--- src/rtl/lock_guard.sv ---
// Code lock controller: checks submitted codes, holds the lock open for OPEN_SEC
// seconds and locks out after MAX_FAIL misses. Define LOCK_GUARD_ALARM_EN for the buzzer.
module lock_guard #(
    parameter int CLK_FREQ = 50000000,
    parameter int MAX_FAIL = 3,
    parameter int OPEN_SEC = 5,
    parameter int LOCK_SEC = 10
) (
    input  logic       clk,
    input  logic       rst,
    input  logic       enter_trig,
    input  logic       init_trig,
    input  logic       com_result,
    output logic       unlock,
    output logic       locked_out,
    output logic [3:0] fail_cnt,
    output logic [3:0] sec_left,
    output logic       alarm
);

    localparam int PRESC_W = (CLK_FREQ > 1) ? $clog2(CLK_FREQ) : 1;
    localparam logic [PRESC_W-1:0] PRESC_MAX = PRESC_W'(CLK_FREQ - 1);
    localparam logic [3:0] MAX4  = 4'(MAX_FAIL);
    localparam logic [3:0] OPEN4 = 4'(OPEN_SEC);
    localparam logic [3:0] LOCK4 = 4'(LOCK_SEC);

    typedef enum logic [1:0] {IDLE, CHECK, OPEN, LOCKOUT} state_t;

    state_t             state, next_state;
    logic [3:0]         fail_next, sec_next, fail_inc;
    logic [PRESC_W-1:0] presc;
    logic               timed, tick, entering;

    assign timed    = (state == OPEN) || (state == LOCKOUT);
    assign tick     = timed && (presc == PRESC_MAX);
    assign entering = (next_state != state);
    assign fail_inc = (fail_cnt >= MAX4) ? MAX4 : fail_cnt + 4'd1;

    always_comb begin
        next_state = state;
        fail_next  = fail_cnt;
        sec_next   = sec_left;
        case (state)
            IDLE: begin
                sec_next = 4'd0;
                if (init_trig)
                    fail_next = 4'd0;
                if (enter_trig)
                    next_state = CHECK;
            end
            CHECK: begin
                if (com_result) begin
                    fail_next  = 4'd0;
                    sec_next   = OPEN4;
                    next_state = OPEN;
                end else begin
                    fail_next = fail_inc;
                    if (fail_inc == MAX4) begin
                        sec_next   = LOCK4;
                        next_state = LOCKOUT;
                    end else begin
                        next_state = IDLE;
                    end
                end
            end
            OPEN: begin
                if (init_trig)
                    fail_next = 4'd0;
                // A submit while open relocks without consulting the comparator
                if (enter_trig) begin
                    sec_next   = 4'd0;
                    next_state = IDLE;
                end else if (tick) begin
                    if (sec_left <= 4'd1) begin
                        sec_next   = 4'd0;
                        next_state = IDLE;
                    end else begin
                        sec_next = sec_left - 4'd1;
                    end
                end
            end
            LOCKOUT: begin
                if (tick) begin
                    if (sec_left <= 4'd1) begin
                        sec_next   = 4'd0;
                        fail_next  = 4'd0;
                        next_state = IDLE;
                    end else begin
                        sec_next = sec_left - 4'd1;
                    end
                end
            end
            default: next_state = IDLE;
        endcase
    end

    always_ff @(posedge clk) begin
        if (rst) begin
            state      <= IDLE;
            fail_cnt   <= 4'd0;
            sec_left   <= 4'd0;
            presc      <= '0;
            unlock     <= 1'b0;
            locked_out <= 1'b0;
        end else begin
            state      <= next_state;
            fail_cnt   <= fail_next;
            sec_left   <= sec_next;
            unlock     <= (next_state == OPEN);
            locked_out <= (next_state == LOCKOUT);
            // Prescaler restarts whenever a timed state is (re)entered
            if (entering || !((next_state == OPEN) || (next_state == LOCKOUT)) || tick)
                presc <= '0;
            else
                presc <= presc + 1'b1;
        end
    end

`ifdef LOCK_GUARD_ALARM_EN
    localparam int ALARM_DIV = (CLK_FREQ / 4 < 1) ? 1 : CLK_FREQ / 4;
    localparam int ALARM_W   = (ALARM_DIV > 1) ? $clog2(ALARM_DIV) : 1;
    localparam logic [ALARM_W-1:0] ALARM_MAX = ALARM_W'(ALARM_DIV - 1);

    logic [ALARM_W-1:0] alarm_cnt;

    always_ff @(posedge clk) begin
        if (rst) begin
            alarm     <= 1'b0;
            alarm_cnt <= '0;
        end else if (next_state == LOCKOUT) begin
            if (state != LOCKOUT) begin
                alarm     <= 1'b1;
                alarm_cnt <= '0;
            end else if (alarm_cnt == ALARM_MAX) begin
                alarm     <= ~alarm;
                alarm_cnt <= '0;
            end else begin
                alarm_cnt <= alarm_cnt + 1'b1;
            end
        end else begin
            alarm     <= 1'b0;
            alarm_cnt <= '0;
        end
    end
`else
    assign alarm = 1'b0;
`endif

endmodule

--- config.mk ---
export PLATFORM = ihp-sg13g2
export DESIGN_NAME = lock_guard
export DESIGN_NICKNAME = d
export VERILOG_FILES = /design/src/rtl/lock_guard.sv
export SDC_FILE = /design/constraint.sdc
export NUM_CORES = 1
export LEC_CHECK = 0
export ABC_AREA = 1
export BUFFER_PORTS_ARGS = -buffer_cell sg13g2_buf_2
export CELL_PAD_IN_SITES_DETAIL_PLACEMENT = 1
export CELL_PAD_IN_SITES_GLOBAL_PLACEMENT = 2
export CORE_UTILIZATION = 38
export DETAILED_ROUTE_END_ITERATION = 8
export HOLD_SLACK_MARGIN = 0.12
export PLACE_DENSITY_LB_ADDON = 0.1
export SYNTH_ARGS = -nofsm -noshare
export SYNTH_HDL_FRONTEND = slang
export SYNTH_SLANG_ARGS = --single-unit
--- constraint.sdc ---
create_clock -name clk -period 2 [get_ports clk]
set_input_delay 0 -clock clk [delete_from_list [all_inputs] [get_ports clk]]
set_output_delay 0 -clock clk [all_outputs]
set_load 0.005 [all_outputs]
--- ihp-sg13g2_excerpts/config.mk ---
# From ihp-sg13g2/config.mk (excerpt)
# The design's config.mk overrides what is set with ?=.
export DONT_USE_CELLS += \
sg13g2_lgcp_1 \
sg13g2_sighold \
sg13g2_slgcp_1 \
sg13g2_dfrbp_2
export IO_PLACER_V ?= Metal2
export IO_PLACER_H ?= Metal3
export CORE_MARGIN ?= 17.5
export PLACE_DENSITY ?= 0.65
export MIN_ROUTING_LAYER    ?= Metal2
export MAX_ROUTING_LAYER    ?= Metal5
--- ihp-sg13g2_excerpts/tech.lef ---
# From ihp-sg13g2/lef/sg13g2_tech.lef (excerpt)
LAYER Metal1
  TYPE ROUTING ;
  DIRECTION HORIZONTAL ;
  PITCH 0.42 ;
  WIDTH 0.16 ;
END Metal1
LAYER Metal2
  TYPE ROUTING ;
  DIRECTION VERTICAL ;
  PITCH 0.48 ;
  WIDTH 0.20 ;
END Metal2
LAYER Metal3
  TYPE ROUTING ;
  DIRECTION HORIZONTAL ;
  PITCH 0.42 ;
  WIDTH 0.20 ;
END Metal3
LAYER Metal4
  TYPE ROUTING ;
  DIRECTION VERTICAL ;
  PITCH 0.48 ;
  WIDTH 0.20 ;
END Metal4
LAYER Metal5
  TYPE ROUTING ;
  DIRECTION HORIZONTAL ;
  PITCH 0.42 ;
  WIDTH 0.20 ;
END Metal5
# From ihp-sg13g2/lef/sg13g2_stdcell.lef (excerpt)
SITE CoreSite
  CLASS CORE ;
  SIZE 0.48 BY 3.78 ;
END CoreSite
--- ihp-sg13g2_excerpts/setRC.tcl ---
# From ihp-sg13g2/setRC.tcl (excerpt)
# kohm/um and pF/um, for estimates until the routed wires are extracted.
set_layer_rc -layer Metal2 -resistance 2.53519E-03 -capacitance 1.69121E-04
set_layer_rc -layer Metal3 -resistance 1.54329E-03 -capacitance 1.82832E-04
set_layer_rc -layer Metal4 -resistance 6.31424E-04 -capacitance 1.66454E-04
set_layer_rc -layer Metal5 -resistance 6.84051E-04 -capacitance 8.57431E-05
set_wire_rc -signal -resistance 2.07259E-03 -capacitance 1.73072E-04
set_wire_rc -clock -resistance 2.48603E-03 -capacitance 1.44812E-04
--- ihp-sg13g2_excerpts/cells.lib ---
/* An excerpt, not the whole library; the values are those that the flow read. It holds, for a
   selection of cell families, the type with the most instances after synthesis (run 1). It also
   covers part of the worst setup path after layout (run 1). Delay tables are given for some arcs of
   that path, cut to the rows and columns near its slews and loads. Where several tables fit an
   arc's edges, the slowest sets its delay; tables that set no delay on this path are left out.
   Further tables are examples, with their first few index points only. Everything else is left out.
   */
/* ihp-sg13g2/lib/sg13g2_stdcell_typ_1p20V_25C.lib */
library (sg13g2_stdcell_typ_1p20V_25C) {
  delay_model : table_lookup;
  capacitive_load_unit (1,pf);
  leakage_power_unit : "1pW";
  time_unit : "1ns";
  voltage_unit : "1V";
  input_threshold_pct_fall : 50;
  input_threshold_pct_rise : 50;
  nom_temperature : 25;
  nom_voltage : 1.2;
  output_threshold_pct_fall : 50;
  output_threshold_pct_rise : 50;
  slew_lower_threshold_pct_fall : 20;
  slew_lower_threshold_pct_rise : 20;
  slew_upper_threshold_pct_fall : 80;
  slew_upper_threshold_pct_rise : 80;
  operating_conditions (sg13g2_stdcell_typ_1p20V_25C) {
    process : 1;
    temperature : 25;
    voltage : 1.2;
  }
  lu_table_template (TIMING_DELAY_7x7ds1) {
    variable_1 : input_net_transition;
    variable_2 : total_output_net_capacitance;
  }
  power_lut_template (passive_POWER_7x1ds1) {
    variable_1 : input_transition_time;
  }
  cell (sg13g2_a22oi_1) {
    area : 10.8486;
    pin (Y) {
      direction : "output";
      function : "!((A1*A2)+(B1*B2))";
      max_capacitance : 0.3;
      timing () {
        related_pin : "B2";
        timing_sense : negative_unate;
        timing_type : combinational;
        when : "(A1 * !A2)";
        cell_rise (TIMING_DELAY_7x7ds1) {
          index_1 ("0.0186, 0.0966");
          index_2 ("0.001, 0.0234, 0.039");
          values ( \
            "0.0488768, 0.181292, 0.271338", \
            "0.0767183, 0.216653, 0.307048" \
          );
        }
      }
    }
    pin (A1) {
      direction : "input";
      capacitance : 0.00310361;
    }
    pin (A2) {
      direction : "input";
      capacitance : 0.00309569;
    }
    pin (B1) {
      direction : "input";
      capacitance : 0.00303787;
    }
    pin (B2) {
      direction : "input";
      capacitance : 0.00301539;
    }
  }
  cell (sg13g2_dfrbpq_1) {
    area : 48.9888;
    cell_leakage_power : 510.516;
    pin (Q) {
      direction : "output";
      function : "IQ";
      max_capacitance : 0.3;
      timing () {
        related_pin : "CLK";
        timing_sense : non_unate;
        timing_type : rising_edge;
        cell_rise (TIMING_DELAY_7x7ds1) {
          index_1 ("0.0186, 0.0966, 0.174");
          index_2 ("0.001, 0.0234");
          values ( \
            "0.156312, 0.221556", \
            "0.193883, 0.259702", \
            "0.219552, 0.28525" \
          );
        }
      }
    }
    pin (CLK) {
      direction : "input";
      capacitance : 0.00276968;
      internal_power () {
        rise_power (passive_POWER_7x1ds1) {
          index_1 ("0.0186, 0.0966");
          values ( \
            "0.0110468, 0.0106605" \
          );
        }
      }
    }
    pin (D) {
      direction : "input";
      capacitance : 0.00141962;
    }
    pin (RESET_B) {
      direction : "input";
      capacitance : 0.00508666;
    }
    ff (IQ,IQN) {
      clear : "RESET_B'";
      clocked_on : "CLK";
      next_state : "D";
    }
  }
  cell (sg13g2_dlygate4sd3_1) {
    area : 16.3296;
    pin (X) {
      direction : "output";
      function : "A";
      max_capacitance : 0.3;
      timing () {
        related_pin : "A";
        timing_sense : positive_unate;
        timing_type : combinational;
        cell_rise (TIMING_DELAY_7x7ds1) {
          index_1 ("0.0186, 0.0966");
          index_2 ("0.001, 0.0234, 0.039");
          values ( \
            "0.345051, 0.422955, 0.467798", \
            "0.385669, 0.463611, 0.508373" \
          );
        }
      }
    }
    pin (A) {
      direction : "input";
      capacitance : 0.00150175;
    }
  }
  cell (sg13g2_inv_1) {
    area : 5.4432;
    cell_leakage_power : 63.0032;
    pin (Y) {
      direction : "output";
      function : "!(A)";
      max_capacitance : 0.3;
    }
    pin (A) {
      direction : "input";
      capacitance : 0.00286745;
    }
  }
  cell (sg13g2_nand2_1) {
    area : 7.2576;
    cell_leakage_power : 81.2456;
    pin (Y) {
      direction : "output";
      function : "!(A*B)";
      max_capacitance : 0.3;
      timing () {
        related_pin : "A";
        timing_sense : negative_unate;
        timing_type : combinational;
        cell_fall (TIMING_DELAY_7x7ds1) {
          index_1 ("0.0186, 0.0966, 0.174");
          index_2 ("0.001, 0.0234, 0.039");
          values ( \
            "0.0301493, 0.124142, 0.187883", \
            "0.0529312, 0.165599, 0.230177", \
            "0.0657727, 0.201198, 0.27019" \
          );
        }
      }
    }
    pin (A) {
      direction : "input";
      capacitance : 0.00288593;
    }
    pin (B) {
      direction : "input";
      capacitance : 0.00297812;
    }
  }
  cell (sg13g2_nor2_1) {
    area : 7.2576;
    cell_leakage_power : 82.9235;
    pin (Y) {
      direction : "output";
      function : "!(A+B)";
      max_capacitance : 0.3;
      timing () {
        related_pin : "B";
        timing_sense : negative_unate;
        timing_type : combinational;
        cell_fall (TIMING_DELAY_7x7ds1) {
          index_1 ("0.0186, 0.0966");
          index_2 ("0.001, 0.0234");
          values ( \
            "0.0219387, 0.0737406", \
            "0.0431965, 0.119781" \
          );
        }
      }
    }
    pin (A) {
      direction : "input";
      capacitance : 0.00304068;
    }
    pin (B) {
      direction : "input";
      capacitance : 0.00291906;
    }
  }
  cell (sg13g2_o21ai_1) {
    area : 9.072;
    pin (Y) {
      direction : "output";
      function : "!((A1+A2)*B1)";
      max_capacitance : 0.3;
      timing () {
        related_pin : "B1";
        timing_sense : negative_unate;
        timing_type : combinational;
        when : "(!A1 * A2)";
        cell_fall (TIMING_DELAY_7x7ds1) {
          index_1 ("0.0186, 0.0966");
          index_2 ("0.001, 0.0234");
          values ( \
            "0.0305325, 0.125421", \
            "0.0513187, 0.164905" \
          );
        }
      }
    }
    pin (A1) {
      direction : "input";
      capacitance : 0.00337155;
    }
    pin (A2) {
      direction : "input";
      capacitance : 0.0033406;
    }
    pin (B1) {
      direction : "input";
      capacitance : 0.00320963;
    }
  }
}
The excerpt's cells in the synthesized netlist (run 1)
cells by type
  cell type                      count  area of all instances (µm²)
  nor2_1                         45     326.6
  dfrbpq_1                       36     1763.6
  inv_1                          31     168.7
  nand2_1                        24     174.2
  o21ai_1                        13     117.9
  a22oi_1                        1      10.8
  types not in the excerpt (15)  67     651.4
  total                          217    3213.3

Worst setup path after layout (run 1), arc by arc
Loads are pin plus wire capacitance. Wire resistance can move a delay away from a plain table lookup.

start of the path
  path type = reg-to-reg
  clock arrival at the launching flip-flop = 0.2192 ns

arc by arc
  cell type      arc       transitions   wire delay to the input (ns)  input transition (ns)  load capacitance (pF)  cell delay (ns)  output arrival (ns)
  dfrbpq_1       CLK to Q  rise to rise  0.0000                        0.0385                 0.0156                 0.2083           0.4275
  nand3_1        A to Y    rise to fall  0.0002                        0.0714                 0.0144                 0.1472           0.5748
  nor3_2         C to Y    fall to rise  0.0002                        0.1419                 0.0173                 0.1571           0.7321
  nand2_1        A to Y    rise to fall  0.0002                        0.1514                 0.0037                 0.0777           0.8100
  inv_1          A to Y    fall to rise  0.0000                        0.0558                 0.0107                 0.0624           0.8724
  nand2_1        A to Y    rise to fall  0.0000                        0.0561                 0.0091                 0.0784           0.9508
  nor2_1         A to Y    fall to rise  0.0001                        0.0669                 0.0150                 0.1414           1.0923
  nand2b_1       B to Y    rise to fall  0.0003                        0.1451                 0.0077                 0.1051           1.1977
  nand3_1        A to Y    fall to rise  0.0001                        0.0688                 0.0126                 0.0802           1.2780
  o21ai_1        B1 to Y   rise to fall  0.0001                        0.0739                 0.0119                 0.0978           1.3759
  a22oi_1        B2 to Y   fall to rise  0.0002                        0.0895                 0.0027                 0.0847           1.4608
  dlygate4sd3_1  A to X    rise to rise  0.0000                        0.0715                 0.0037                 0.3821           1.8429
  nor2_1         B to Y    rise to fall  0.0000                        0.0371                 0.0024                 0.0306           1.8735

at the end point
  arrival = 1.8735 ns
  required time = 2.1148 ns
  setup slack = 0.2413 ns

==> reports/qor.json, run 1 <==
{
  "outcome": "finished, final reports clean",
  "worst_ep_required_time_ns": 2.11,
  "cts_tree": "built",
  "timing.fmax_ghz": 0.5686,
  "synth_top_area_share_pct": 54.88,
  "synth_cells": 217,
  "grt_pass1_vias": 1590,
  "antenna_violations_before_repair": 0,
  "syn-mean-instance-area_um2": 14.81,
  "max-vdd-ir-drop_uv": 2379,
  "setup_viol": 0,
  "critical-path-max-stage-delay_ns": 0.38,
  "start_util_pct": 40.31,
  "dr.max_layer_used": "Metal4",
  "place.detailed.instances": 264,
  "route.final.wire_length_um": 5006,
  "timing.max_slew.rel_slack_pct": 90.39,
  "timing.hold.worst.class": "reg -> reg",
  "post-layout-total-power_mw": 1.364,
  "rr_startpoint": "presc[0]",
  "synth.top_cells.by_area": "sg13g2_dfrbpq_1 (55%), sg13g2_nor2_1 (10%), sg13g2_nor3_1 (5.6%)",
  "post_syn_area_um2": 3213,
  "critPathKind": "reg -> reg",
  "clkTransAtPathRegs_ns": 0.04,
  "post_synth_num_cell_types": 21,
  "design.core.area_um2": 7971,
  "placement.setup.worst_slack_ns": 0.1903,
  "critical_r2r_capture": "fail_cnt[1]",
  "power_density_nw_per_um2": 355.7,
  "tapCellCount": 0,
  "sum_of_negative_setup_slack_ns": 0,
  "cts.sinks": 36,
  "finalWorstPathRequiredPeriod_ns": 1.759,
  "most-common-layout-cells": "sg13g2_nor2_1 (45), sg13g2_dfrbpq_1 (36), sg13g2_tiehi (36)",
  "clk_path_buf_depth": 2,
  "worst-r2r-setup-slack_ns": 0.24,
  "fp.dieW_um": 127.0,
  "final_weighted_congestion_in_routability_driven_placement": 0.4680,
  "cts_root_buf": "sg13g2_buf_4",
  "routed-wl-metal3_um": 2232,
  "cells_along_the_critical_path": "nand3_1, nor3_2, nand2_1, inv_1, nand2_1, nor2_1, nand2b_1, nand3_1, o21ai_1, a22oi_1, dlygate4sd3_1, nor2_1",
  "synth_warnings": 1,
  "routed_vias_inst": 4.926,
  "final_layout_size_suffix_gt1_share_pct": 10.25,
  "detailedRoute.firstPassIterationCount": 4,
  "worst_clock_skew_ns": 0.005368,
  "worst_slack_ns": 0.2413,
  "grt_setup_unrepaired": "no",
  "htree_num_levels": 3,
  "least_margin_pin_slew_ns": 0.2409,
  "critical-path-top-delay-family": "simple AND/OR/NAND/NOR gates",
  "detail_route.wirelength.metal2_um": 2764,
  "cap_violations": 0,
  "cpMaxStageDelayCell": "sg13g2_dlygate4sd3_1",
  "detail_route.iter0.violations": 44,
  "yosys.area.top_type": "sg13g2_dfrbpq_1",
  "cp-startpoint": "presc[0]",
  "timing.final.hold_violations": 0,
  "power.leakage_nw": 243.4,
  "num-fill-cells": 575,
  "endpoint": "fail_cnt[1]",
  "r2r_cells": 12,
  "antenna_diode_instance_count": 0,
  "dieArea_um2": 16120,
  "wl_per_cell_um": 17.69,
  "chipHeight_um": 127.0,
  "clkLatencyLatePin_ns": 0.22,
  "final_common_cell": "sg13g2_nor2_1",
  "timing.critical_path.buf_inv": 2,
  "grt_overflow": 0,
  "grt_max_degree": 9,
  "cts_made_buffers": 9,
  "finalMaxSlewViolations": 0,
  "layout_worst_path_cycle_share_pct": 87.94,
  "dpl.hpwl_um": 3949,
  "drt.antenna.violating_nets": 0,
  "buffer_ports.inserted": 12,
  "track_usage_pct": 4.853,
  "fp-row-count": 23,
  "kind_of_capture_point_of_the_worst_setup_path": "flip-flop",
  "ys_ff_latch": 36,
  "seq_area_frac_synth_pct": 54.88,
  "final_cells": 283,
  "timing.critical_path.depth": 12,
  "wl_metal4_um": 9,
  "number_of_nets_in_the_layout": 286,
  "grt_first_pass_wirelength_um": 8582,
  "design.portCount": 16,
  "worst_ep_arrival_time_ns": 1.87,
  "max_fanout_violation_count": 0,
  "type_of_origin_of_the_critical_path": "flip-flop",
  "synthToLayoutAreaGrowth_pct": 19.31,
  "worstPathMaxFanout": 4,
  "hold_slack_ns": 0.2945,
  "drc_errors": 0,
  "route.vias.total": 1394
}
-- cell usage after synthesis --
library cell	count
sg13g2_nand2b_1	3
sg13g2_a221oi_1	1
sg13g2_a21oi_1	9
sg13g2_nand2_1	24
sg13g2_nor3_1	20
sg13g2_nand2_2	1
sg13g2_buf_1	5
sg13g2_nand3_1	5
sg13g2_nor2_1	45
sg13g2_inv_1	31
sg13g2_nand3b_1	1
sg13g2_tielo	1
sg13g2_and2_1	5
sg13g2_nor3_2	4
sg13g2_nor2b_1	4
sg13g2_nor2b_2	2
sg13g2_nand4_1	5
sg13g2_a22oi_1	1
sg13g2_dfrbpq_1	36
sg13g2_o21ai_1	13
sg13g2_tiehi	1
-- power breakdown --
group | internal, mW | switching (mW)
clock | 0.171 | 0.167
combinational | 0.0158 | 0.0259
sequential | 0.980 | 0.00386
total | 1.17 | 0.197
-- logic make-up (layout without fill, tap and decap cells) --
| family | count (synthesis) | count (layout) | synth area share, % |
|---|---|---|---|
| AND/OR/NAND/NOR | 119 | 119 | 31.28 |
| flip-flops | 36 | 36 | 54.88 |
| AO/OA/AOI/OAI | 24 | 24 | 7.001 |
| buffers and inverters | 36 | 65 | 6.381 |
| other | 2 | 39 | 0.4517 |
-- worst reg2reg max path: cells and delay by family, from the launching register on --
family	cells	stage delay (ns)
AOI/OAI and AO/OA	2	0.18
buffers and inverters	2	0.44
DFF	1	0.21
and+or+nand+nor	8	0.83
-- worst min-delay path by stage --
stage	start	end	slack, ns	cells after the start
after floorplan	rst	fail_cnt[0]	0.05	1
after global placement	rst	fail_cnt[0]	0.17	2
after detailed placement	rst	fail_cnt[0]	0.17	2
after CTS	rst	fail_cnt[1]	0.29	3
after global routing	presc[0]	presc[0]	0.31	1
final	presc[0]	presc[0]	0.29	1
-- registers in the layout, indices dropped and copies added, names as in the netlist --
register and cells:
presc 26, sec_left 4, fail_cnt 2, state 2, locked_out 1, unlock 1
-- per-stage QoR --
step	cell area, µm²	util (%)
4_1_cts	3810	47.80
5_1_grt	3834	48.10
2_1_floorplan	3482	-
3_3_place_gp	3576	44.87
3_5_place_dp	3576	44.87
6_report	3834	48.10
-- what timing repair did --
action,4_1_cts,5_1_grt
hold buffers,5,0
resized for setup,0,0
endpoints found under the hold margin,10,0
setup buffers,0,1
setup endpoints to repair,0,4
-- area by class of cell --
type                       instances  area, µm²  share of cell area (%)
timing repair buffer              21      235.9                   6.152
clock inverter                     4      21.77                  0.5679
inverter                          31      168.7                   4.401
sequential                        36       1764                   46.00
clock buffer                       9      130.6                   3.407
tie                               39      283.0                   7.383
multi-input combinational        143       1230                   32.09
-- layer usage --
metal   global-route usage, %  up-vias
Metal1                      -      812
Metal2                  11.96      578
Metal3                  7.916        4
Metal4                      0        0
Metal5                      0        -
Note: power is estimated with default switching activity, not from simulation.
==> run 2: changes to the inputs <==
ABC_AREA = unset   (was 1)
CORE_UTILIZATION = 40   (was 38)
SKIP_CTS_REPAIR_TIMING = 1   (was unset)
==> run 2 against run 1 <==
- fmax up 0.30%
- sequential share of layout area is 2.7 points lower
- utilization grew 0.075 points
- critical path depth fell by 5
- flip-flop and latch count unchanged
- clock-buffer cell count did not move
- worst hold slack better by 0.018 ns
- cell area rose by 6.2%
- combinational power grew 2%
- clock skew about the same
==> reports/qor.json, run 2 <==
{
  "outcome": "finished, final reports clean",
  "kind_of_capture_point_of_the_worst_setup_path": "flip-flop",
  "drc_errors": {"value": 0, "change": "unchanged"},
  "tapCellCount": {"value": 0, "change": "unchanged"},
  "detailedRoute.firstPassIterationCount": {"value": 4, "change": "unchanged"},
  "timing.critical_path.buf_inv": {"value": 2, "change": "unchanged"},
  "final_cells": {"value": 274, "change": "-3.2%"},
  "sum_of_negative_setup_slack": {"value": 0, "unit": "ns", "change": "unchanged"},
  "critical-path-max-stage-delay": {"value": 0.39, "unit": "ns", "change": "about the same"},
  "detail_route.wirelength.metal2": {"value": 3110, "unit": "µm", "change": "+13%"},
  "dieArea": {"value": 16570, "unit": "µm²", "change": "+2.8%"},
  "drt.antenna.violating_nets": {"value": 0, "change": "unchanged"},
  "antenna_violations_before_repair": {"value": 0, "change": "unchanged"},
  "worstPathMaxFanout": {"value": 8, "change": "+4"},
  "cts_tree": "built",
  "least_margin_pin_slew": {"value": 0.2916, "unit": "ns", "change": "+0.05076 ns"},
  "cts_made_buffers": {"value": 9, "change": "unchanged"},
  "regMostFlops": "presc",
  "detail_route.iter0.violations": {"value": 47, "change": "+6.8%"},
  "worst_ep_required_time": {"value": 2.10, "unit": "ns", "change": "about the same"},
  "route.vias.total": {"value": 1501, "change": "+7.7%"},
  "buffer_ports.inserted": {"value": 12, "change": "unchanged"},
  "track_usage": {"value": 5.039, "unit": "%", "change": "+0.19 points"},
  "grt_first_pass_wirelength": {"value": 9230, "unit": "µm", "change": "+7.6%"},
  "timing.hold.worst.class": "reg -> reg",
  "setup_viol": {"value": 0, "change": "unchanged"},
  "place.detailed.instances": {"value": 255, "change": "-3.4%"},
  "synthMostInstantiatedCell": "sg13g2_nor2_1",
  "synth.top_cells.by_area": "sg13g2_dfrbpq_1 (50%), sg13g2_nor2_1 (7.6%), sg13g2_xnor2_1 (5.4%)",
  "routed_vias_inst": {"value": 5.478, "change": "+11%"},
  "fp.dieW": {"value": 128.7, "unit": "µm", "change": "+1.4%"},
  "start_util": {"value": 41.60, "unit": "%", "change": "+1.3 points"},
  "post_syn_area": {"value": 3514, "unit": "µm²", "change": "+9.4%"},
  "type_of_origin_of_the_critical_path": "flip-flop",
  "timing.max_slew.rel_slack": {"value": 88.37, "unit": "%", "change": "-2.0 points"},
  "cell_area_after_layout": {"value": 4070, "unit": "µm²", "change": "+6.2%"},
  "grt_setup_unrepaired": "no",
  "synth_top_area_share": {"value": 50.18, "unit": "%", "change": "-4.7 points"},
  "min_to": "presc[0]",
  "largest_register_ffs": {"value": 26, "change": "unchanged"},
  "final_common_cell": "sg13g2_nor2_1",
  "fp-row-count": {"value": 24, "change": "+4.3%"},
  "critical-path-top-delay-family": "simple AND/OR/NAND/NOR gates",
  "critPathKind": "reg -> reg",
  "power.leakage": {"value": 259.7, "unit": "nW", "change": "+6.7%"},
  "synth.cells.most_frequent": "sg13g2_nor2_1 (37), sg13g2_dfrbpq_1 (36), sg13g2_nand2_1 (13), sg13g2_xnor2_1 (13)",
  "antenna_diode_instance_count": {"value": 0, "change": "unchanged"},
  "cap_violations": {"value": 0, "change": "unchanged"},
  "max-vdd-ir-drop": {"value": 2439, "unit": "µV", "change": "+2.5%"},
  "design.portCount": {"value": 16, "change": "unchanged"},
  "wl_metal4": {"value": 35, "unit": "µm", "change": "+290%"},
  "clkTransAtPathRegs": {"value": 0.04, "unit": "ns", "change": "about the same"},
  "syn-mean-instance-area": {"value": 16.74, "unit": "µm²", "change": "+13%"},
  "layout_worst_path_cycle_share": {"value": 87.67, "unit": "%", "change": "-0.26 points"},
  "biggestRegsByFlops": "presc (26), sec_left (4)",
  "final_layout_size_suffix_gt1_share": {"value": 9.489, "unit": "%", "change": "-0.76 points"},
  "hold_path_startpoint": "presc[0]",
  "dpl.hpwl": {"value": 4246, "unit": "µm", "change": "+7.5%"},
  "cts_root_buf": "sg13g2_buf_4",
  "clkLatencyLatePin": {"value": 0.22, "unit": "ns", "change": "about the same"},
  "postSynth.topFlopCell": "sg13g2_dfrbpq_1",
  "finalMaxSlewViolations": {"value": 0, "change": "unchanged"},
  "worst-r2r-setup-slack": {"value": 0.25, "unit": "ns", "change": "about the same"},
  "rr_startpoint": "presc[20]",
  "final_weighted_congestion_in_routability_driven_placement": {"value": 0.4678, "change": "about the same"},
  "wl_per_cell": {"value": 20.55, "unit": "µm", "change": "+16%"},
  "dpl_cell_area": {"value": 3819, "unit": "µm²", "change": "+6.8%"},
  "finalWorstPathRequiredPeriod": {"value": 1.753, "unit": "ns", "change": "-0.005272 ns"},
  "seq_area_frac_synth": {"value": 50.18, "unit": "%", "change": "-4.7 points"},
  "cpMaxStageDelayCell": "sg13g2_dlygate4sd3_1",
  "worst_ep_arrival_time": {"value": 1.86, "unit": "ns", "change": "about the same"},
  "synth_warnings": {"value": 1, "change": "unchanged"},
  "route.final.wire_length": {"value": 5631, "unit": "µm", "change": "+12%"},
  "cells_along_the_critical_path": "nand4_1, nor4_2, nand3_1, buf_1, or3_1, a221oi_1, dlygate4sd3_1",
  "chipHeight": {"value": 128.7, "unit": "µm", "change": "+1.4%"},
  "holdPathStages": {"value": 1, "change": "unchanged"},
  "max_fanout_violation_count": {"value": 0, "change": "unchanged"},
  "ys_ff_latch": {"value": 36, "change": "unchanged"},
  "grt_pass1_vias": {"value": 1579, "change": "-0.69%"},
  "synth_cells": {"value": 210, "change": "-3.2%"},
  "power_density": {"value": 336.4, "unit": "nW/µm²", "change": "-5.4%"},
  "worst_clock_skew": {"value": 0.005176, "unit": "ns", "change": "-0.0001928 ns"},
  "r2r_cells": {"value": 7, "change": "-5"},
  "synthToLayoutAreaGrowth_pct": 15.80,
  "yosys.area.top_type": "sg13g2_dfrbpq_1",
  "grt_overflow": {"value": 0, "change": "unchanged"},
  "timing.final.hold_violations": {"value": 0, "change": "unchanged"},
  "dr.max_layer_used": "Metal4",
  "number_of_nets_in_the_layout": {"value": 277, "change": "-3.1%"},
  "cts.sinks": {"value": 36, "change": "unchanged"},
  "most-common-layout-cells": "sg13g2_nor2_1 (37), sg13g2_dfrbpq_1 (36), sg13g2_tiehi (36)",
  "design.core.area": {"value": 8448, "unit": "µm²", "change": "+6.0%"},
  "grt_max_degree": {"value": 9, "change": "unchanged"},
  "clk_path_buf_depth": {"value": 2, "change": "unchanged"},
  "htree_num_levels": {"value": 3, "change": "unchanged"},
  "post_synth_num_cell_types": {"value": 34, "change": "+62%"},
  "critical_r2r_capture": "sec_left[2]",
  "timing.fmax": {"value": 0.5703, "unit": "GHz", "change": "+0.30%"},
  "routed-wl-metal3": {"value": 2484, "unit": "µm", "change": "+11%"}
}
[run 2: worst max path at each step]
| stage | start | to | cells past startpoint |
|---|---|---|---|
| after floorplan | presc[2] | sec_left[2] | 8 |
| after global placement | presc[20] | presc[5] | 8 |
| after detailed placement | presc[20] | presc[4] | 8 |
| after CTS | presc[20] | presc[4] | 8 |
| after global routing | presc[20] | sec_left[2] | 7 |
| final | presc[20] | sec_left[2] | 7 |
[run 2: final cells by class]
| cell class | count | area (µm²) |
|---|---|---|
| Fill cell | 591 | 4378 |
| Sequential cell | 36 | 1764 |
| Multi-Input combinational cell | 155 | 1579 |
| Tie cell | 39 | 283.0 |
| Timing Repair Buffer | 25 | 259.5 |
| Clock buffer | 9 | 130.6 |
| Inverter | 6 | 32.66 |
| Clock inverter | 4 | 21.77 |
[run 2: through the flow]
step	utilization, %	worst slack, ns	power (mW)	hold WS, ns
detailed placement	45.21	0.4715	1.029	0.2113
finish	48.17	0.2465	1.369	0.3120
floorplan	-	0.8232	1.020	0.1455
global placement	45.21	0.5347	1.029	0.2133
CTS	47.01	0.4504	1.378	-0.02907
global route	48.17	0.1229	1.424	0.3324
[run 2: logic make-up after synthesis]
logic type / synth area share (%)
flip-flops: 50.18
multiplexers: 0.5163
AND/OR/NAND/NOR: 27.72
XOR/XNOR: 10.33
AO/OA/AOI/OAI: 6.349
other: 0.4130
buffers and inverters: 4.492
[run 2: metal layers]
layer   vias up  global-route usage [%]
Metal4        0                       0
Metal1      832                       -
Metal2      657                   12.38
Metal5        -                       0
Metal3       12                   8.251
[run 2: power by group]
part,total (mW),switching (mW),internal (mW)
logic,0.0424,0.0254,0.0170
registers,0.981,0.00363,0.978
clock network,0.345,0.174,0.171
total,1.37,0.203,1.17
==> run 3: changes to the inputs <==
CELL_PAD_IN_SITES_DETAIL_PLACEMENT = 0   (was 1)
CELL_PAD_IN_SITES_GLOBAL_PLACEMENT = 1   (was 2)
CORE_UTILIZATION = 48   (was 40)
==> run 3 against run 2 <==
- via count down 3.2%
- non-clock buffer count down 1
- global-route usage up 0.56 points
- largest cell class unchanged
- largest power group unchanged
- highest routed layer unchanged
==> reports/qor.json, run 3 (same netlist as run 2, synthesis figures left out) <==
{
  "grt_overflow": {"value": 0, "change": "unchanged"},
  "cts.sinks": {"value": 36, "change": "unchanged"},
  "timing.hold.worst.class": "reg -> reg",
  "final_weighted_congestion_in_routability_driven_placement": {"value": 0.4825, "change": "+3.1%"},
  "routed-wl-metal3": {"value": 2256, "unit": "µm", "change": "-9.2%"},
  "layout_worst_path_cycle_share": {"value": 81.82, "unit": "%", "change": "-5.9 points"},
  "htree_num_levels": {"value": 3, "change": "unchanged"},
  "cells_along_the_critical_path": "nand4_1, nor4_2, nand4_1, nand3_1, a21oi_1, dlygate4sd3_1",
  "chipHeight": {"value": 120.6, "unit": "µm", "change": "-6.3%"},
  "critical_r2r_capture": "fail_cnt[0]",
  "finalMaxSlewViolations": {"value": 0, "change": "unchanged"},
  "cts_tree": "built",
  "multiInputGateArea": {"value": 1579, "unit": "µm²", "change": "unchanged"},
  "tapCellCount": {"value": 0, "change": "unchanged"},
  "hold_path_startpoint": "presc[23]",
  "worst_clock_skew": {"value": 0.006620, "unit": "ns", "change": "+0.001444 ns"},
  "track_usage": {"value": 5.604, "unit": "%", "change": "+0.56 points"},
  "finalWorstPathRequiredPeriod": {"value": 1.636, "unit": "ns", "change": "-0.1171 ns"},
  "cts_made_buffers": {"value": 9, "change": "unchanged"},
  "intPower": {"value": 1.165, "unit": "mW", "change": "about the same"},
  "proportion_of_power_drawn_by_flip_flops_and_latches": {"value": 72.1, "unit": "%", "change": "+0.4 points"},
  "fp-row-count": {"value": 22, "change": "-8.3%"},
  "setup_viol": {"value": 0, "change": "unchanged"},
  "crit_path_frequent_cell": "sg13g2_nand4_1",
  "max-vdd-ir-drop": {"value": 1632, "unit": "µV", "change": "-33%"},
  "timing.fmax": {"value": 0.6111, "unit": "GHz", "change": "+7.2%"},
  "grt_pass1_vias": {"value": 1485, "change": "-6.0%"},
  "clkLatencyLatePin": {"value": 0.23, "unit": "ns", "change": "about the same"},
  "combPwrFrac": {"value": 3.1, "unit": "%", "change": "about the same"},
  "final_common_cell": "sg13g2_nor2_1",
  "kind_of_capture_point_of_the_worst_setup_path": "flip-flop",
  "detail_route.iter0.violations": {"value": 69, "change": "+47%"},
  "cell_area_after_layout": {"value": 4052, "unit": "µm²", "change": "-0.45%"},
  "antenna_diode_instance_count": {"value": 0, "change": "unchanged"},
  "synthToLayoutAreaGrowth_pct": 15.28,
  "worst-r2r-setup-slack": {"value": 0.36, "unit": "ns", "change": "+0.12 ns"},
  "worstPathMaxFanout": {"value": 5, "change": "-3"},
  "critical-path-max-stage-delay": {"value": 0.39, "unit": "ns", "change": "about the same"},
  "power.leakage": {"value": 196.0, "unit": "nW", "change": "-25%"},
  "number_of_nets_in_the_layout": {"value": 276, "change": "-0.36%"},
  "type_of_origin_of_the_critical_path": "flip-flop",
  "route.final.wire_length": {"value": 5311, "unit": "µm", "change": "-5.7%"},
  "routed_vias_inst": {"value": 5.322, "change": "-2.8%"},
  "cap_violations": {"value": 0, "change": "unchanged"},
  "detailedRoute.firstPassIterationCount": {"value": 4, "change": "unchanged"},
  "timing.final.hold_violations": {"value": 0, "change": "unchanged"},
  "final_core_util": {"value": 57.34, "unit": "%", "change": "+9.2 points"},
  "final_layout_size_suffix_gt1_share": {"value": 9.158, "unit": "%", "change": "-0.33 points"},
  "buffer_ports.inserted": {"value": 12, "change": "unchanged"},
  "most-common-layout-cells": "sg13g2_nor2_1 (37), sg13g2_dfrbpq_1 (36), sg13g2_tiehi (36)",
  "cts_root_buf": "sg13g2_buf_4",
  "detail_route.wirelength.metal2": {"value": 2987, "unit": "µm", "change": "-4.0%"},
  "worst_ep_required_time": {"value": 2.11, "unit": "ns", "change": "about the same"},
  "design.core.area": {"value": 7065, "unit": "µm²", "change": "-16%"},
  "worst_ep_arrival_time": {"value": 1.75, "unit": "ns", "change": "-0.11 ns"},
  "r2r_cells": {"value": 6, "change": "-1"},
  "antenna_violations_before_repair": {"value": 0, "change": "unchanged"},
  "dieArea": {"value": 14540, "unit": "µm²", "change": "-12%"},
  "grt_first_pass_wirelength": {"value": 8870, "unit": "µm", "change": "-3.9%"},
  "cpMaxStageDelayCell": "sg13g2_dlygate4sd3_1",
  "start_util": {"value": 49.74, "unit": "%", "change": "+8.1 points"},
  "least_margin_pin_slew": {"value": 0.3286, "unit": "ns", "change": "+0.03699 ns"},
  "timing.max_slew.rel_slack": {"value": 86.89, "unit": "%", "change": "-1.5 points"},
  "switching_share": {"value": 14.38, "unit": "%", "change": "-0.47 points"},
  "grt_setup_unrepaired": "no",
  "rr_startpoint": "presc[20]",
  "largest_register_ffs": {"value": 26, "change": "unchanged"},
  "critPathKind": "reg -> reg",
  "sum_of_negative_setup_slack": {"value": 0, "unit": "ns", "change": "unchanged"},
  "power.net_switching": {"value": 0.1958, "unit": "mW", "change": "-3.7%"},
  "wl_per_cell": {"value": 19.45, "unit": "µm", "change": "-5.3%"},
  "dpl_cell_area": {"value": 3818, "unit": "µm²", "change": "about the same"},
  "dpl.hpwl": {"value": 4028, "unit": "µm", "change": "-5.1%"},
  "power_density": {"value": 336.0, "unit": "nW/µm²", "change": "-0.12%"},
  "num-fill-cells": {"value": 416, "change": "-30%"},
  "holdPathStages": {"value": 2, "change": "+1"},
  "drt.antenna.violating_nets": {"value": 0, "change": "unchanged"},
  "grt_max_degree": {"value": 9, "change": "unchanged"},
  "clkTransAtPathRegs": {"value": 0.04, "unit": "ns", "change": "about the same"},
  "wl_metal4": {"value": 68, "unit": "µm", "change": "+94%"},
  "route.vias.total": {"value": 1453, "change": "-3.2%"},
  "biggestRegsByFlops": "presc (26), sec_left (4)",
  "fp.dieW": {"value": 120.6, "unit": "µm", "change": "-6.3%"},
  "drc_errors": {"value": 0, "change": "unchanged"},
  "clock_network_fraction_of_design_power": {"value": 24.8, "unit": "%", "change": "-0.4 points"},
  "register_area": {"value": 1764, "unit": "µm²", "change": "unchanged"},
  "regMostFlops": "presc",
  "max_fanout_violation_count": {"value": 0, "change": "unchanged"},
  "design.portCount": {"value": 16, "change": "unchanged"},
  "clk_path_buf_depth": {"value": 2, "change": "unchanged"},
  "min_to": "presc[23]",
  "outcome": "finished, final reports clean"
}
run 3: cell count changes in the layout (fill, tap and decap cells not counted):
cell,change
sg13g2_buf_1,+1
sg13g2_buf_2,-1
sg13g2_dlygate4sd3_1,-1
run 3: final cells by class:
type                            count  share of cell area [%]
Sequential cell                    36                   43.53
Multi-Input combinational cell    155                   38.96
Tie cell                           39                   6.986
Timing Repair Buffer               24                   5.956
Clock buffer                        9                   3.224
Inverter                            6                  0.8061
Clock inverter                      4                  0.5374
run 3: worst max path at each step:
| stage | endpoint | slack [ns] | depth (start not counted) | start |
|---|---|---|---|---|
| floorplan | sec_left[2] | 0.82 | 8 | presc[2] |
| global placement | presc[24] | 0.53 | 6 | presc[20] |
| detailed placement | presc[19] | 0.49 | 6 | presc[20] |
| CTS | presc[19] | 0.47 | 6 | presc[20] |
| global route | fail_cnt[0] | 0.18 | 6 | presc[20] |
| finish | fail_cnt[0] | 0.36 | 6 | presc[20] |
run 3: per-layer routing:
layer   up-vias  part of all wire [%]  GRT usage (%)
Metal2      610                    56          14.29
Metal5        -                     0              0
Metal4        0                   1.3              0
Metal1      830                     -              -
Metal3       13                    42          8.775
run 3: per-stage QoR:
stage          cells  hold WS [ns]  setup WS, ns  total power [mW]
2_1_floorplan    247        0.1455        0.8232             1.020
3_3_place_gp     255        0.1985        0.5282             1.029
3_5_place_dp     255        0.2023        0.4897             1.029
4_1_cts          268      -0.04081        0.4692             1.369
5_1_grt          273        0.3555        0.1819             1.409
6_report         273        0.3310        0.3636             1.361
run 3: power groups by stage:
stage / Sequential [mW] / Combinational (mW) / Clock (mW)
4_1_cts: 0.981 / 0.0358 / 0.352
3_5_place_dp: 0.993 / 0.0357 / 0
6_report: 0.982 / 0.0424 / 0.337
5_1_grt: 0.981 / 0.0487 / 0.379
2_1_floorplan: 0.992 / 0.0272 / 0
3_3_place_gp: 0.994 / 0.0355 / 0
run 3: critical path, delay by kind of cell, from the launching register on:
family                 cells  cell delay, ns
and+or+nand+nor            4            0.79
DFF                        1            0.24
buffers and inverters      1            0.39
AOI/OAI and AO/OA          1            0.09
